==> src/rtl/rat_ckpt.sv <==
// rat_ckpt: register alias table for the rename stage.
// Translates RENAME_WIDTH instructions per cycle with intra-group bypass,
// reports displaced mappings, and keeps a circular buffer of map snapshots
// that can be restored in a single cycle on a branch mispredict.
module rat_ckpt #(
  parameter int NUM_AREGS    = 32,
  parameter int NUM_PREGS    = 64,
  parameter int RENAME_WIDTH = 2,
  parameter int NUM_CKPTS    = 4,
  localparam int AW = $clog2(NUM_AREGS),
  localparam int PW = $clog2(NUM_PREGS),
  localparam int CW = $clog2(NUM_CKPTS),
  localparam int SW = (RENAME_WIDTH > 1) ? $clog2(RENAME_WIDTH) : 1
) (
  input  logic                                 clk,
  input  logic                                 rst_n,
  input  logic [RENAME_WIDTH-1:0][1:0][AW-1:0] src_areg,
  output logic [RENAME_WIDTH-1:0][1:0][PW-1:0] src_preg,
  input  logic [RENAME_WIDTH-1:0]              wr_en,
  input  logic [RENAME_WIDTH-1:0][AW-1:0]      wr_areg,
  input  logic [RENAME_WIDTH-1:0][PW-1:0]      wr_preg,
  output logic [RENAME_WIDTH-1:0][PW-1:0]      old_preg,
  input  logic                                 ckpt_req,
  input  logic [SW-1:0]                        ckpt_slot,
  output logic                                 ckpt_ack,
  output logic [CW-1:0]                        ckpt_id,
  output logic                                 ckpt_full,
  input  logic                                 release_valid,
  input  logic                                 restore_valid,
  input  logic [CW-1:0]                        restore_id
);

  logic [PW-1:0] map_q    [NUM_AREGS];
  logic [PW-1:0] ckpt_q   [NUM_CKPTS][NUM_AREGS];
  logic [PW-1:0] map_next [NUM_AREGS];
  logic [PW-1:0] snap_map [NUM_AREGS];
  logic [CW:0]   head_q;
  logic [CW:0]   tail_q;
  logic [CW:0]   count;
  logic [CW:0]   restore_ptr;
  logic          release_ok;

  // Occupancy is the pointer distance; the wrap bit separates full from empty.
  assign count      = tail_q - head_q;
  assign ckpt_full  = (count == (CW+1)'(NUM_CKPTS));
  assign ckpt_ack   = ckpt_req && !ckpt_full && !restore_valid;
  assign ckpt_id    = tail_q[CW-1:0];
  assign release_ok = release_valid && (count != '0);

  // Source and displaced-mapping lookup; an older slot in the same group
  // writing the same areg overrides the stored map, the youngest such slot wins.
  always_comb begin
    for (int s = 0; s < RENAME_WIDTH; s++) begin
      for (int j = 0; j < 2; j++) begin
        src_preg[s][j] = map_q[src_areg[s][j]];
        for (int t = 0; t < s; t++) begin
          if (wr_en[t] && (wr_areg[t] == src_areg[s][j])) begin
            src_preg[s][j] = wr_preg[t];
          end
        end
        if (src_areg[s][j] == '0) begin
          src_preg[s][j] = '0;
        end
      end
      old_preg[s] = map_q[wr_areg[s]];
      for (int t = 0; t < s; t++) begin
        if (wr_en[t] && (wr_areg[t] == wr_areg[s])) begin
          old_preg[s] = wr_preg[t];
        end
      end
      if (wr_areg[s] == '0) begin
        old_preg[s] = '0;
      end
    end
  end

  // Next map after all slot writes, and the snapshot view that only includes
  // the writes of slots up to and including ckpt_slot.
  always_comb begin
    for (int i = 0; i < NUM_AREGS; i++) begin
      map_next[i] = map_q[i];
      snap_map[i] = map_q[i];
    end
    for (int s = 0; s < RENAME_WIDTH; s++) begin
      if (wr_en[s] && (wr_areg[s] != '0)) begin
        map_next[wr_areg[s]] = wr_preg[s];
        if (s <= int'(ckpt_slot)) begin
          snap_map[wr_areg[s]] = wr_preg[s];
        end
      end
    end
  end

  // Rebuild the full pointer for restore_id: ids below the head index sit
  // past the wrap point, so they take the inverted head wrap bit.
  always_comb begin
    restore_ptr = {head_q[CW], restore_id};
    if (restore_id < head_q[CW-1:0]) begin
      restore_ptr[CW] = ~head_q[CW];
    end
  end

  // Map and pointer update; a restore discards this cycle's writes and checkpoint.
  always_ff @(posedge clk or negedge rst_n) begin
    if (!rst_n) begin
      for (int i = 0; i < NUM_AREGS; i++) begin
        map_q[i] <= PW'(i);
      end
      head_q <= '0;
      tail_q <= '0;
    end else begin
      if (restore_valid) begin
        for (int i = 0; i < NUM_AREGS; i++) begin
          map_q[i] <= ckpt_q[restore_id][i];
        end
        tail_q <= restore_ptr;
      end else begin
        for (int i = 0; i < NUM_AREGS; i++) begin
          map_q[i] <= map_next[i];
        end
        if (ckpt_ack) begin
          tail_q <= tail_q + (CW+1)'(1);
        end
      end
      if (release_ok) begin
        head_q <= head_q + (CW+1)'(1);
      end
    end
  end

  // Snapshot storage; contents are only meaningful while the slot is live.
  always_ff @(posedge clk) begin
    if (ckpt_ack) begin
      for (int i = 0; i < NUM_AREGS; i++) begin
        ckpt_q[tail_q[CW-1:0]][i] <= snap_map[i];
      end
    end
  end

endmodule

==> config.mk <==
export PLATFORM = asap7
export DESIGN_NAME = rat_ckpt
export DESIGN_NICKNAME = d
export VERILOG_FILES = /design/src/rtl/rat_ckpt.sv
export SDC_FILE = /design/constraint.sdc
export NUM_CORES = 2
export LEC_CHECK = 0
export BUFFER_PORTS_ARGS = -buffer_cell BUFx2_ASAP7_75t_R
export CAP_MARGIN = 0
export CORE_MARGIN = 1.5
export CORE_UTILIZATION = 55
export CORNER = WC
export CTS_BUF_LIST = BUFx4_ASAP7_75t_R BUFx8_ASAP7_75t_R BUFx16f_ASAP7_75t_R
export CTS_CLUSTER_SIZE = 24
export DETAILED_ROUTE_END_ITERATION = 12
export GPL_TIMING_DRIVEN = 0
export PLACE_DENSITY = 0.73
export SYNTH_ARGS = -nofsm -noshare
export SYNTH_HDL_FRONTEND = slang
export SYNTH_SLANG_ARGS = --single-unit
==> constraint.sdc <==
# times in ps, capacitances in fF
create_clock -name clk -period 1470 [get_ports clk]
set_input_delay 147 -clock clk [delete_from_list [all_inputs] [get_ports clk]]
set_output_delay 147 -clock clk [all_outputs]
set_load 0.5 [all_outputs]
==> impl_metrics.yaml <==
timing:
  finalSetupViolCount: 0
  fin_setup_tns_ps: 0
  skew_ps: 19.2
  max_clock_freq_mhz: 1050
  worst_pin_slew_ps: 264
  hold_viol_final: 0
  rsz0062_at_grt: "no"
  fin_crit_ps: 957
  maxSlewViolCount: 0
  finalCritPeriodShare_pct: 65.1
  slew_headroom_pct: 17.4
status:
  status: "finished clean"
route:
  wl_m2_mm: 10.4
  via_per_inst: 10.1
  wire_per_inst_um: 4.67
  m4WireLength_mm: 8.30
  dr.pass1.iters: 5
  vias: 82850
  drtIter0Drc: 2745
  drc: 0
  wl_mm: 38.4
  drtAntennaViolNets: 0
  wl_m3_mm: 16.0
yosys:
  yosysUniqueCellTypes: 41
  synth_top_area_share_pct: 24.3
  ys_ff_latch: 966
  async_flop_share_pct: 20.5
  ys.flop_type: "DFFHQNx1"
  avgSynthCellArea_um2: 0.123
  yosysWarningCount: 1
  yosys.area.top_type: "DFFHQNx1"
  yosysMostFrequentCell: "NAND2x1"
  synthCells: 7458
  ys_seq_area_share_pct: 32.5
  synthTopCellsByArea: "DFFHQNx1 24%, NAND2x1 11%, AOI21x1 9.0%"
  syn_area_um2: 921
  ys_top_cells_by_count: "1201 x NAND2x1, 805 x OA21x2, 768 x DFFHQNx1"
clock_tree:
  path_clk_slew_ps: 26
  postCtsHoldBufs: 1
  htreeDepth: 2
  cts_buffers: 55
  clockBufferDepth: 3
  cts_sinks: 966
  cts_root_buf: "BUFx8"
  clock_latency_ps: 165
  tritoncts: "built"
  cts_setup_buffers: 0
  ctsResizeCount: 0
final_layout:
  instances_no_fill: 8212
  drive_above_1_share_pct: 41.8
  antenna_cells: 0
  nets: 7840
  synthToLayoutAreaGrowth_pct: 5.44
floorplan:
  die_h_um: 43.9
  core_region_area_um2: 1670
  io_pins: 92
  rows: 151
  die_w_um: 43.9
  dieArea_um2: 1930
  initial_core_util_pct: 55.3
power:
  power.density_nw_per_um2: 3210
  power.leakage_nw: 12300
  ir_drop_uv: 1510
place:
  io_buffers: 72
  dp_hpwl_mm: 29.2
  place_congestion: 0.824
  dp_cells: 8108
setup_path:
  path_class: "flop to output pin"
  worstPathArrival_ps: 810
  critPathLaunchType: "flop"
  path_max_fanout: 5
  worstSetupEndpointType: "output pin"
  crit_required_ps: 1323
global_route:
  gr-usage-m3_pct: 40.1
  grt_overflow: 0
  grt_pass1_wl_mm: 50.3
  grt_max_degree: 55
  grt_pass1_vias: 67361
  grt_util_m2_pct: 44.2
  grt_usage_pct: 22.6
  grt_busiest_layer: "M2"
  grt_util_m4_pct: 16.3
min_path:
  hp-class: "input pin to asynchronous set/reset pin"
run:
  drv_cap: 0
[layout by cell type (no fill, tap or decap), drive strengths merged]
cell | netlist | routed
AND5 | 52 | 52
NAND3 | 3 | 3
DFFASRHQN | 198 | 198
OR2 | 28 | 28
OA211 | 534 | 534
XOR2 | 13 | 13
AO221 | 10 | 10
OAI22 | 3 | 3
AO32 | 7 | 7
AO21 | 481 | 481
AO22 | 4 | 4
OR5 | 20 | 20
AND2 | 711 | 711
OR3 | 103 | 103
INV | 263 | 280
CKINVDC | 0 | 3
AO222 | 1 | 1
TIEHI | 1 | 198
OA222 | 185 | 185
MAJ | 1 | 1
AO33 | 6 | 6
AND4 | 26 | 26
OR4 | 111 | 111
NAND2 | 1202 | 1202
OAI21 | 3 | 3
AND3 | 256 | 256
OA21 | 805 | 805
AOI21 | 711 | 711
BUF | 799 | 958
NOR2 | 144 | 144
DFFHQN | 768 | 768
XNOR2 | 5 | 5
NOR3 | 4 | 4
[cells by family after synthesis]
kind of cell	share of synthesized area [%]
AO/OA/AOI/OAI	33.3
AND/OR/NAND/NOR	25.8
buffers and inverters	8.10
flip-flops	32.5
XOR/XNOR	0.317
adder cells (fa/ha/maj)	0.0142
other	0.00475
[area by class of cell]
cell class	count	area, um^2
fillers	9035	696
multi-input cells	5429	547
flip-flops and latches	966	299
plain buffers	799	63.1
clock buffers	83	21.5
inverters	263	11.5
well taps	378	11.0
tie cells	198	8.66
repair buffers	76	6.74
clock inverters	20	2.17
[where the power goes]
group          internal, mW  switching (mW)  leakage, nW
clock network         0.245           0.224          482
logic                 0.641           0.700         8640
registers              1.08           0.209         3150
[through the flow]
stage | total power, mW | utilization, % | setup WS, ps | hold slack, ps | cell area (um^2)
final | 3.11 | 58.3 | 513 | 11.3 | 971
after global routing | 3.15 | 58.3 | 514 | 7.00 | 971
after detailed placement | 2.60 | 56.8 | 674 | 76.9 | 947
after CTS | 3.05 | 58.3 | 530 | 5.27 | 971
after floorplan | 2.30 | - | 817 | 74.4 | 930
after global placement | 2.59 | 56.8 | 258 | 75.8 | 946
[path summary, 6_finish.rpt]
| kind | from | end | slack [ps] | cells after the start |
|---|---|---|---|---|
| setup / recovery | map_q[7] | old_preg[7] | 513 | 8 |
| hold / removal | rst_n | map_q[130] | 11 | 2 |
| setup reg to reg | head_q[0] | ckpt_q[0][179] | 846 | 8 |
| hold reg to reg | ckpt_q[1][171] | ckpt_q[1][171] | 76 | 1 |
| max in group asynchronous | rst_n | map_q[12] | 1125 | 4 |
| min in group clk | release_valid | head_q[0] | 64 | 4 |
[flip-flops by register name, summed over array words and instances, names as in the netlist]
name	cells
head_q	3
ckpt_q	768
map_q	192
tail_q	3
[per-layer routing]
metal	vias up	share of wire, %
M1	26570	-
M7	-	0.22
M4	2062	22
M6	25	0.85
M3	10130	42
M2	43782	27
M5	281	8.7
[critical path, cell delays in order (launching register included)]
cell and delay [ps]:
DFFASRHQNx1 152, INVx1 110, OA211x2 80, OA21x2 41, OR4x1 63, OR4x1 65, OA211x2 69, BUFx3 34
BUFx2 27
No activity file was read; power rests on OpenSTA's default activity.
